$ cat config.mk
export PLATFORM = asap7
export DESIGN_NAME = fifo_array_ctrl
export DESIGN_NICKNAME = d
export VERILOG_FILES = /design/src/rtl/fifo_array_ctrl.sv
export SDC_FILE = /design/constraint.sdc
export NUM_CORES = 1
export LEC_CHECK = 0
export ABC_CLOCK_PERIOD_IN_PS = 350
export BUFFER_PORTS_ARGS = -buffer_cell BUFx2_ASAP7_75t_R
export CAP_MARGIN = 20
export CELL_PAD_IN_SITES_DETAIL_PLACEMENT = 2
export CELL_PAD_IN_SITES_GLOBAL_PLACEMENT = 2
export CORE_UTILIZATION = 25
export CORNER = BC
export DETAILED_ROUTE_END_ITERATION = 8
export PLACE_DENSITY = 0.9
export SETUP_SLACK_MARGIN = 5.0
export SYNTH_ARGS = -nofsm -noshare
export SYNTH_HDL_FRONTEND = slang
export SYNTH_SLANG_ARGS = --single-unit
$ cat constraint.sdc
# times in ps, capacitances in fF
create_clock -name clk -period 350 [get_ports clk]
set_clock_uncertainty 5 [all_clocks]
set_input_delay 35 -clock clk [delete_from_list [all_inputs] [get_ports clk]]
set_output_delay 35 -clock clk [all_outputs]
set_load 2 [all_outputs]
$ cat src/rtl/fifo_array_ctrl.sv
// fifo_array_ctrl
// Sequences one tile through the IFMAP/filter FIFO array that feeds the
// systolic array. In FILL, each accepted loader vector is written into all
// M+N FIFOs at once. In DRAIN, read enables are issued either diagonally
// skewed (lane k starts k cycles after lane 0) or in lockstep. The block also
// flags protocol violations against the array's full/empty flags.
//
// Build option: define FIFO_CTRL_SKEW_EN for diagonal skew.
//   FIFO_CTRL_SKEW_EN defined   : drain length D = LEN + max(M,N) - 1
//   FIFO_CTRL_SKEW_EN undefined : all lanes read together, D = LEN
//
// Ports:
//   clk, rst          clock, synchronous active-high reset
//   start             begin a tile (only honoured in IDLE)
//   in_valid/in_ready loader handshake during FILL
//   fifo_full/empty   flags from the FIFO array, [M-1:0] IFMAP, [M+N-1:M] filter
//   wr_en, rd_en      FIFO write/read enables, same bit map as the flags
//   lane_valid        rd_en delayed one cycle (FIFO data_out is registered)
//   busy, done, err   status: not idle, tile-complete pulse, sticky error
//
// state | meaning
// ------+---------------------------------------------------------------
// IDLE  | waiting for start
// FILL  | writing LEN vectors into every FIFO
// DRAIN | issuing (optionally skewed) read enables, cyc counts 0..D-1
// DONE  | one-cycle done pulse, then back to IDLE
module fifo_array_ctrl #(
  parameter int M     = 8,
  parameter int N     = 8,
  parameter int DEPTH = 8,
  parameter int LEN   = DEPTH,
  parameter int CW    = $clog2(LEN + ((M > N) ? M : N) + 1)
) (
  input  logic             clk,
  input  logic             rst,
  input  logic             start,
  input  logic             in_valid,
  output logic             in_ready,
  input  logic [M+N-1:0]   fifo_full,
  input  logic [M+N-1:0]   fifo_empty,
  output logic [M+N-1:0]   wr_en,
  output logic [M+N-1:0]   rd_en,
  output logic [M+N-1:0]   lane_valid,
  output logic             busy,
  output logic             done,
  output logic             err
);

`ifdef FIFO_CTRL_SKEW_EN
  localparam int MAXMN = (M > N) ? M : N;
  localparam int D     = LEN + MAXMN - 1;
`else
  localparam int D     = LEN;
`endif

  typedef enum logic [1:0] {S_IDLE, S_FILL, S_DRAIN, S_DONE} state_t;

  state_t        state;
  logic [CW-1:0] wr_cnt;
  logic [CW-1:0] cyc;
  logic          hs;
  logic          viol;

  assign in_ready = (state == S_FILL) && !(|fifo_full);
  assign hs       = in_ready && in_valid;
  assign wr_en    = {(M+N){hs}};

  // Lane k is active while 0 <= cyc - ofs < LEN. The subtraction is done one
  // bit wider so a negative difference shows up as the top bit, which avoids
  // a constant "cyc >= 0" compare on lane 0.
  for (genvar k = 0; k < M + N; k++) begin : g_rd
`ifdef FIFO_CTRL_SKEW_EN
    localparam int OFS = (k < M) ? k : k - M;
`else
    localparam int OFS = 0;
`endif
    logic [CW:0] diff;
    assign diff     = {1'b0, cyc} - (CW+1)'(OFS);
    assign rd_en[k] = (state == S_DRAIN) && !diff[CW] && (diff[CW-1:0] < CW'(LEN));
  end

  // wr_en is only raised when no full flag is set, so the full-side check
  // guards against integration mistakes rather than normal traffic.
  assign viol = (|(rd_en & fifo_empty)) || (|(wr_en & fifo_full));

  always_ff @(posedge clk) begin
    if (rst) begin
      state      <= S_IDLE;
      wr_cnt     <= '0;
      cyc        <= '0;
      lane_valid <= '0;
      busy       <= 1'b0;
      done       <= 1'b0;
      err        <= 1'b0;
    end else begin
      lane_valid <= rd_en;
      done       <= 1'b0;
      if (viol) err <= 1'b1;
      case (state)
        S_IDLE: begin
          if (start) begin
            state  <= S_FILL;
            wr_cnt <= '0;
            cyc    <= '0;
            err    <= 1'b0;
            busy   <= 1'b1;
          end
        end
        S_FILL: begin
          if (hs) begin
            wr_cnt <= wr_cnt + CW'(1);
            if (wr_cnt == CW'(LEN - 1)) begin
              state <= S_DRAIN;
              cyc   <= '0;
            end
          end
        end
        S_DRAIN: begin
          cyc <= cyc + CW'(1);
          if (cyc == CW'(D - 1)) begin
            state <= S_DONE;
            done  <= 1'b1;
          end
        end
        S_DONE: begin
          state <= S_IDLE;
          busy  <= 1'b0;
        end
        default: begin
          state <= S_IDLE;
          busy  <= 1'b0;
        end
      endcase
    end
  end

endmodule
Word-level counts from Yosys, hierarchy flattened
Index checks and enable logic that the tools add are counted. W data, S select, Z words.

Register bits: 16. Input port bits: 36. Output and inout port bits: 52. Logic and storage cells: 56.

Add/sub/neg operators: 2. Order comparisons: 1. Equality and inequality tests: 9. Mux-type cells: 17. Bitwise logic cells: 3. Reduce and logical (&&, ||, !) cells: 17.

Operators with widths (count): $reduce_or A16 Y1 (3); $and A16 B16 Y16 (2); $mux W5 (4); $pmux W5 S3 (1); $add A5 B1 Y5 const B (2); $eq A5 B3 Y1 const B (2); $pmux W5 S2 (1); $mux W2 (4); $pmux W2 S4 (1); $reduce_and A4 Y1 (2); $lt A5 B4 Y1 const B (1); $mux W1 (5); $eq A2 B2 Y1 const B (2); $ne A2 B1 Y1 const B (2); $ne A2 B2 Y1 const B (2); $reduce_bool A2 Y1 (2); $logic_and A1 B1 Y1 (3); $reduce_and A3 Y1 (1); $reduce_bool A3 Y1 (1); $eq A2 B1 Y1 const B (1); $logic_not A2 Y1 (1); $pmux W1 S2 (1); $reduce_and A2 Y1 (1); $reduce_or A2 Y1 (1); 3 further kinds (3).

Depth between registers and ports, before layout
Gate-level depths: netlist (run 1).

Word-level depth: 10. Gate-level depth with buffers: 6. Gate-level depth less buffers: 6.

Worst setup path after synthesis (run 1)
OpenSTA, ideal clock, no wires.

Kind: in2out. Start point: input port fifo_full[7]. End point: output port wr_en[0]. Data arrival time: 157.0 ps. Data required time: 310.0 ps. Slack: 153.0 ps. Stages: 5. Path buffers: 1. Cells stage by stage: OR4x1 OR4x2 OR2x6 INVx3 BUFx2.

Cells in the longest elaborated chain, start to end: 4.

RTL lines: start, declared (line 39) `input logic [M+N-1:0] fifo_full,`; $reduce_or A16 Y1 (line 64) `assign in_ready = (state == S_FILL) && !(|fifo_full);`; $logic_not A1 Y1 (line 64); $logic_and A1 B1 Y1 (line 64); $logic_and A1 B1 Y1 (line 65) `assign hs = in_ready && in_valid;`; end, declared (line 41) `output logic [M+N-1:0] wr_en,`.

No other way between the ends.

Worst setup path after layout (run 1)
Start point: register state[0]. End point: output port rd_en[1].

Cells in the longest elaborated chain, start to end: 2.

RTL lines: start, declared (line 58) `state_t state;`; start signal, assigned (line 88) `state <= S_IDLE;`; start signal, assigned (line 102) `state <= S_FILL;`; start signal, assigned (line 113) `state <= S_DRAIN;`; $eq A2 B2 Y1 (line 79) `assign rd_en[k] = (state == S_DRAIN) && !diff[CW] && (diff[CW-1:0] < CW'(LEN));`; $logic_and A1 B1 Y1 (line 79); end, declared (line 42) `output logic [M+N-1:0] rd_en,`.

No other way between the ends.

==> metrics, run 1 <==
# rows=30; Pwr per Cell Area=a little over 6000 nW/um^2; fin. max-slew vios=0; Die Height=10.4 um; clk root buf=BUFx2; Final Cycle Share=77.3%; DR pass1 iterations=2; first-pass GRT wire length=around 730 um; most common cell after layout, fill and taps aside=BUFx2; hold_ws=16.4 ps; CP peak stage delay=between 70 and 80 ps; Crit path max-delay family=simple AND/OR/NAND/NOR gates; Reg clk slew, reported paths=about 22 ps; H-tree depth=1; CP bufs+invs=1; Avg Synthesized Cell Area=~0.11 sq um; worst slew pin tran=between 80 and 90 ps; maximum vdd drop=about 1.4 mV; routed wire length=around 460 um; synthesized area=approximately 17 sq um; slowest CP cell=DFFHQNx1; PortBufs=87; Fmax=~3.7 GHz; DRT antenna net count=0; CTS tree=done; Die X=about 10 um; CP Data Arrival Time=230 ps; multi-input combinational cell area=about 8.5 sq um; ANT cells=0; outcome=completed; CP Max Fanout=19; via count=~1500; # resized after CTS=0; Sink Count=16; crit path cell chain=NAND2x1 -> NOR2x1 -> BUFx2; cts hold-fix bufs=0; CP required=310 ps; final net count=between 200 and 250; Post-Place Cell Area=22.1 sq um; Hold Fails Final Rpt=0; CTS Buf Count=3; M4 wire length=roughly 32 um; # DRC=0; critical path class=flip-flop to primary output; Mapped Cells=between 150 and 200; HP Class=input pin to flip-flop; Hold Startpoint=rst; Setup crit end kind=primary output; Setup Fix Bufs, Post-CTS=0; GRT Overall Usage=around 5.2%; Fillers=~430; # Max-Cap Violations=0; initial core utilization=around a quarter; Power, Total=between 0.0001 and 0.00015 W; synth warn=1; Worst Setup Start Kind=flip-flop; deepest clock path buffer count=2; TNS Setup=0 ps; share of cells above drive strength 1=54.6%; gpl congestion=about 0.5; Final setup viols=0; WL M2=between 150 and 200 um; Crit. Startpoint=state[0]; Detailed Route Iter0 Violations=36; Yosys top cell by area=DFFHQNx1; unrepaired setup endpoints after global routing=no; DR WL/cell=1.71 um; Core Box Area=67.4 sq um; register area=4.67 sq um; total grt overflow=0; post-route minimum period=~270 ps; commonest non-fill, non-tap cells in the layout=BUFx2 (90), INVx1 (16), DFFHQNx1 (16); Crit Reg-Reg Startpoint=state[0]; vias in the first global route=1566; Synth Register Bits=16; top post-synthesis cells by area=DFFHQNx1 (27%), BUFx2 (20%), OR4x1 (6.4%); IO Pins=88; via/cell ratio=between 5 and 6; DP HPWL=390 um; Rel. slew slack=~72%; die area=107 sq um; Clock Latency Late Sink=approximately 33 ps; Unique masters post-synth=26; M3 wire length=roughly 220 um; Lkg Pwr=13.9 nW; Synth Net Count=200; Design Area, Final=22.4 sq um; Synth top area share=roughly a quarter; pin count of the biggest net entering global routing=20; register area share after synthesis=between 20% and 30%; layout overhead on the synthesized area=28.2%
-- through the flow --
| step | instances | util [%] | setup WS, ps |
|---|---|---|---|
| final | 267 | 33.2 | 79.5 |
| after global placement | 263 | 32.7 | 125 |
| after floorplan | 164 | - | 153 |
| after CTS | 267 | 33.2 | 79.1 |
| after global routing | 267 | 33.2 | 65.6 |
| after detailed placement | 263 | 32.7 | 119 |
-- cell usage after synthesis --
cell and n:
INVx2 1, NOR2x2 1, INVx1 16, AO31x2 1, AND5x1 1, OR2x6 1
OA211x2 2, AO32x1 2, AO21x1 9, NOR2x1 7, OR2x2 2, NOR3x1 2
INVx3 1, NAND2x1 5, OR4x1 11, AND3x1 5, OR5x1 1, OR4x2 1
AND2x2 4, AOI21x1 5, DFFHQNx1 16, OR3x1 10, OAI21x1 4, OA31x2 1
BUFx2 48, OA21x2 7
-- per-layer routing --
layer / vias up / part of all wire [%] / global-route usage, %
M1: 597 / - / -
M2: 741 / 35 / 9.61
M3: 95 / 48 / 10.7
M4: 58 / 7.0 / 2.01
M5: 0 / 10 / 3.06
M6: 0 / 0 / 0
M7: - / 0 / 0
-- area by class of cell --
| class | count | area share [%] |
|---|---|---|
| clock buffer | 4 | 1.50 |
| multi-input combinational | 82 | 37.8 |
| inverter | 18 | 3.71 |
| timing repair buffer | 87 | 28.3 |
| tap | 60 | 7.81 |
| sequential | 16 | 20.8 |
-- power breakdown --
group | switching (W) | total (W) | internal (W)
Combinational | 0.00000934 | 0.0000227 | 0.0000134
Clock | 0.0000244 | 0.0000429 | 0.0000185
Sequential | 0.00000249 | 0.0000719 | 0.0000694
-- registers in the layout (all words and copies together) (netlist names) --
| name | count |
|---|---|
| done | 1 |
| wr_cnt | 5 |
| err | 1 |
| cyc | 5 |
| state | 2 |
| busy | 1 |
| lane_valid | 1 |
-- cell families (layout without fill, tap and decap cells) --
family	after synthesis	after routing	share of synthesized area (%)
DFF	16	16	26.7
and+or+nand+nor	51	51	28.6
AOI/OAI and AO/OA	31	31	19.9
buffers and inverters	66	109	24.8
-- final timing paths --
| check | to | slack, ps | cells past startpoint |
|---|---|---|---|
| worst max-delay path | rd_en[1] | 80 | 3 |
| worst min-delay path | cyc[1] | 16 | 2 |
| worst max register to register | err | 141 | 4 |
| worst min register to register | wr_cnt[4] | 45 | 2 |
(Power assumes the default switching activity.)
==> inputs of run 2 (changes only) <==
--- a/config.mk
+++ b/config.mk
@@ -5,15 +5,15 @@
 export SDC_FILE = /design/constraint.sdc
 export NUM_CORES = 1
 export LEC_CHECK = 0
-export ABC_CLOCK_PERIOD_IN_PS = 350
+export ABC_CLOCK_PERIOD_IN_PS = 240
 export BUFFER_PORTS_ARGS = -buffer_cell BUFx2_ASAP7_75t_R
 export CAP_MARGIN = 20
 export CELL_PAD_IN_SITES_DETAIL_PLACEMENT = 2
 export CELL_PAD_IN_SITES_GLOBAL_PLACEMENT = 2
-export CORE_UTILIZATION = 25
+export CORE_UTILIZATION = 21
 export CORNER = BC
 export DETAILED_ROUTE_END_ITERATION = 8
-export PLACE_DENSITY = 0.9
+export PLACE_DENSITY = 0.82
 export SETUP_SLACK_MARGIN = 5.0
 export SYNTH_ARGS = -nofsm -noshare
 export SYNTH_HDL_FRONTEND = slang
==> constraint.sdc (replaced) <==
# times in ps, capacitances in fF
create_clock -name clk -period 240 [get_ports clk]
set_clock_uncertainty 5 [all_clocks]
set_input_delay 24 -clock clk [delete_from_list [all_inputs] [get_ports clk]]
set_output_delay 24 -clock clk [all_outputs]
set_load 2 [all_outputs]
==> metrics, run 2 (same netlist as run 1, synthesis figures left out) <==
DRT antenna net count=0; DR pass1 iterations=2; clk root buf=BUFx2; most common cell after layout, fill and taps aside=BUFx2; Rel. slew slack=79.8%; DP Worst Slack=43.5 ps; CP required=211 ps; Fmax=around 4.5 GHz; # Max-Cap Violations=0; worst slew pin tran=64.5 ps; CP peak stage delay=48 ps; Clock Latency Late Sink=about 33 ps; hold_ws=5.02 ps; Setup Fix Bufs, Post-CTS=0; Reg clk slew, reported paths=about 22 ps; cts hold-fix bufs=0; crit path cell chain=INVx3 -> OR4x2 -> OR2x6 -> INVx3 -> BUFx2; initial core utilization=a little over a fifth; Lkg Pwr=around 14 nW; DR WL/cell=roughly 1.7 um; Setup crit end kind=primary output; ANT cells=0; biggest registers after layout=cyc: 5 flops, wr_cnt: 5 flops, state: 2 flops; first-pass GRT wire length=725 um; total grt overflow=0; Worst Setup Start Kind=flip-flop; routed wire length=~450 um; CTS Buf Count=3; gpl congestion=approximately 0.52; Die Height=11.1 um; share of cells above drive strength 1=roughly 56%; via/cell ratio=around 5.5; vias in the first global route=approximately 1600; deepest clock path buffer count=2; post-route minimum period=about 220 ps; Core Box Area=~80 sq um; Hold Fails Final Rpt=0; via count=about 1500; IO Pins=88; H-tree depth=1; M4 wire length=roughly 31 um; M3 wire length=215 um; CP Data Arrival Time=~200 ps; slowest CP cell=DFFHQNx1; GRT Overall Usage=under 10%; Sink Count=16; CTS tree=done; Die X=between 10 and 15 um; # rows=33; PortBufs=between 80 and 90; commonest non-fill, non-tap cells in the layout=BUFx2 (90), INVx1 (16), DFFHQNx1 (15); post-route setup slack=~16 ps; WL M2=about 160 um; Detailed Route Iter0 Violations=28; Pwr per Cell Area=approximately 8800 nW/um^2; layout overhead on the synthesized area=30.2%; DP HPWL=392 um; die area=approximately 120 sq um; outcome=completed; critical path class=flip-flop to primary output; Power, Total=0.000201 W; Final setup viols=0; Fillers=between 400 and 500; post-route core utilization=between 20% and 30%; CP Max Fanout=17; maximum vdd drop=approximately 1.8 mV; crit-path most repeated cell=INVx3; TNS Setup=0 ps; # DRC=0; unrepaired setup endpoints after global routing=no; Final Cycle Share=93.2%; final net count=approximately 250; fin. max-slew vios=0; HP Class=input pin to flip-flop; pin count of the biggest net entering global routing=20
run 2: cell type report:
class	count	area [sq um]	share of cell area, %
multi-input combinational	82	8.53	37.5
timing repair buffer	88	6.43	28.3
sequential	16	4.68	20.6
tap	66	1.92	8.46
inverter	18	0.846	3.72
clock buffer	4	0.335	1.47
run 2: per-stage QoR:
stage | cell area [sq um] | std cells
CTS | 22.7 | 274
global route | 22.7 | 274
detailed placement | 22.3 | 270
global placement | 22.3 | 270
floorplan | 17.5 | 164
finish | 22.7 | 274
run 2: final timing paths:
path              from         to  slack (ps)  cells past startpoint
max reg2reg   state[0]  wr_cnt[2]          55                      5
max           state[1]   wr_en[7]          16                      5
min                rst     cyc[1]           5                      2
min reg2reg  wr_cnt[4]  wr_cnt[4]          45                      2
run 2: what timing repair did:
item                                    in CTS  in global routing
endpoints found under the setup margin      16                 16
gates resized for setup                      1                  2
pin swaps                                    0                  0
run 2: report_power, final:
group / internal (W) / switching [W] / total [W]
combinational: 0.0000200 / 0.0000151 / 0.0000352
clock: 0.0000270 / 0.0000351 / 0.0000621
sequential: 0.000101 / 0.00000239 / 0.000104
run 2: metal layers:
metal | GRT usage (%) | share of wire (%) | vias to the layer above
M1 | - | - | 599
M2 | 8.62 | 35 | 723
M3 | 9.09 | 47 | 109
M4 | 1.67 | 6.8 | 66
M5 | 2.82 | 10 | 0
M6 | 0 | 0 | 0
M7 | 0 | 0 | -
run 2: worst max-delay path, delay by kind of cell, from the launching register on:
kind / cells / cell delay (ps)
buffers and inverters: 3 / 49
DFF: 1 / 48
and+or+nand+nor: 2 / 61
==> inputs of run 3 (changes only) <==
--- a/config.mk
+++ b/config.mk
@@ -10,10 +10,12 @@
 export CAP_MARGIN = 20
 export CELL_PAD_IN_SITES_DETAIL_PLACEMENT = 2
 export CELL_PAD_IN_SITES_GLOBAL_PLACEMENT = 2
+export CORE_ASPECT_RATIO = 0.6
 export CORE_UTILIZATION = 21
 export CORNER = BC
 export DETAILED_ROUTE_END_ITERATION = 8
 export PLACE_DENSITY = 0.82
+export REMOVE_ABC_BUFFERS = 1
 export SETUP_SLACK_MARGIN = 5.0
 export SYNTH_ARGS = -nofsm -noshare
 export SYNTH_HDL_FRONTEND = slang
==> metrics, run 3 (same netlist as run 1, synthesis figures left out) <==
Seq pwr share=about 48%; Power, Total=between 0.0002 and 0.00025 W; reg2reg setup slack=roughly 60 ps; worst slew pin tran=roughly 84 ps; pin count of the biggest net entering global routing=20; M3 Usage GRT=under 10%; share of cells above drive strength 1=55.0%; Comb pwr share=17.0%; # DRC=0; commonest non-fill, non-tap cells in the layout=BUFx2 (87), INVx1 (16), DFFHQNx1 (16); M4 wire length=around 80 um; Fmax=roughly 4.4 GHz; Clock Power Share=between 30% and 40%; Die Height=around 9.1 um; clk root buf=BUFx4; DRT antenna net count=0; global routing's busiest layer=M2; Sink Count=16; outcome=completed; Core Box Area=79.1 sq um; Design Area, Final=about 22 sq um; Clock Latency Late Sink=about 38 ps; crit path cell chain=INVx3 -> OR4x2 -> OR2x6 -> INVx3 -> BUFx2; fin. max-slew vios=0; initial core utilization=22.1%; IO Pins=a little under 90; routing usage on M2=12.5%; biggest registers after layout=cyc: 5 flops, wr_cnt: 5 flops, state: 2 flops; Final setup viols=0; WL M2=about 260 um; # rows=25; placed cell count=255; Setup crit end kind=primary output; GR Layer Usage M4=4.17%; Lkg Pwr=about 14 nW; ANT cells=0; slowest CP cell=DFFHQNx1; post-route core utilization=between 20% and 30%; deepest clock path buffer count=2; CP bufs+invs=3; via/cell ratio=5.64; Reg clk slew, reported paths=15 ps; die area=roughly 120 sq um; via count=about 1500; Die X=approximately 14 um; Hold Fails Final Rpt=0; Final Cycle Share=between 90 and 100%; # Max-Cap Violations=0; Rel. slew slack=around three quarters; Detailed Route Iter0 Violations=60; unrepaired setup endpoints after global routing=no; Crit path max-delay family=simple AND/OR/NAND/NOR gates; routed wire length=518 um; GRT Overall Usage=about 5.2%; final net count=~250; CTS Buf Count=3; post-route minimum period=~230 ps; layout overhead on the synthesized area=28.1%; H-tree depth=1; Fillers=around 460; DP HPWL=between 400 and 500 um; gpl congestion=between 0.5 and 0.6; CP Max Fanout=17; PortBufs=slightly below 90; critical path class=flip-flop to primary output; Pwr per Cell Area=roughly 9600 nW/um^2; most common cell after layout, fill and taps aside=BUFx2; Int Power=0.000162 W; first-pass GRT wire length=around 810 um; vias in the first global route=1493; sw frac=roughly 25%; Non-Filler Instances=between 200 and 300; crit-path most repeated cell=INVx3; Worst Setup Start Kind=flip-flop; CP peak stage delay=47 ps; HP Class=input pin to flip-flop; DR pass1 iterations=2; CP Data Arrival Time=198 ps; CP required=between 200 and 250 ps; maximum vdd drop=between 2 and 2.5 mV; reported net switching power=0.0000535 W; DR WL/cell=2.00 um; Post-Place Cell Area=about 22 sq um; CTS tree=done; Setup Fix Bufs, Post-CTS=0; total grt overflow=0; M3 wire length=between 150 and 200 um
==> run 3: cell count changes in the layout (fill, tap and decap cells not counted), sizes merged <==
cell	previous run	this run
BUF	92	93
==> run 3: metal layers <==
layer	vias to the layer above	part of all wire, %
M6	0	0
M4	5	15
M2	747	50
M1	601	-
M5	0	1.5
M7	-	0
M3	109	33
==> run 3: per-stage QoR <==
stage	setup WS (ps)	setup TNS, ps	hold WS, ps
after floorplan	-18.7	-36.5	13.7
after global placement	47.7	0	43.1
after detailed placement	45.6	0	43.4
after CTS	8.71	0	0.975
after global routing	6.67	0	1.59
final	12.5	0	1.49
==> run 3: cell type report <==
class / instances / area (sq um) / share of cell area, %
Multi-Input combinational cell: 82 / 8.47 / 37.9
Clock buffer: 4 / 0.423 / 1.89
Inverter: 18 / 0.846 / 3.78
Timing Repair Buffer: 89 / 6.52 / 29.1
Sequential cell: 16 / 4.67 / 20.8
Tap cell: 50 / 1.46 / 6.51
==> run 3: power by group through the flow <==
| stage | Sequential, W | Clock (W) | Combinational [W] |
|---|---|---|---|
| 6_report | 0.000103 | 0.0000753 | 0.0000366 |
| 4_1_cts | 0.000104 | 0.0000772 | 0.0000369 |
| 5_1_grt | 0.000104 | 0.0000803 | 0.0000382 |
| 3_5_place_dp | 0.000107 | 0 | 0.0000368 |
| 2_1_floorplan | 0.000109 | 0 | 0.0000165 |
| 3_3_place_gp | 0.000107 | 0 | 0.0000363 |
==> run 3: final timing paths <==
path	from	endpoint	cells after the start
worst max-delay path	state[1]	wr_en[14]	5
worst min-delay path	rst	wr_cnt[1]	2
worst max register to register	state[0]	wr_cnt[2]	5
worst min register to register	wr_cnt[4]	wr_cnt[4]	2
==> run 3: timing repair <==
action	4_1_cts	5_1_grt
gates resized for setup	0	1
endpoints found under the setup margin	0	16
hold buffers	0	0
endpoints found under the hold margin	0	0
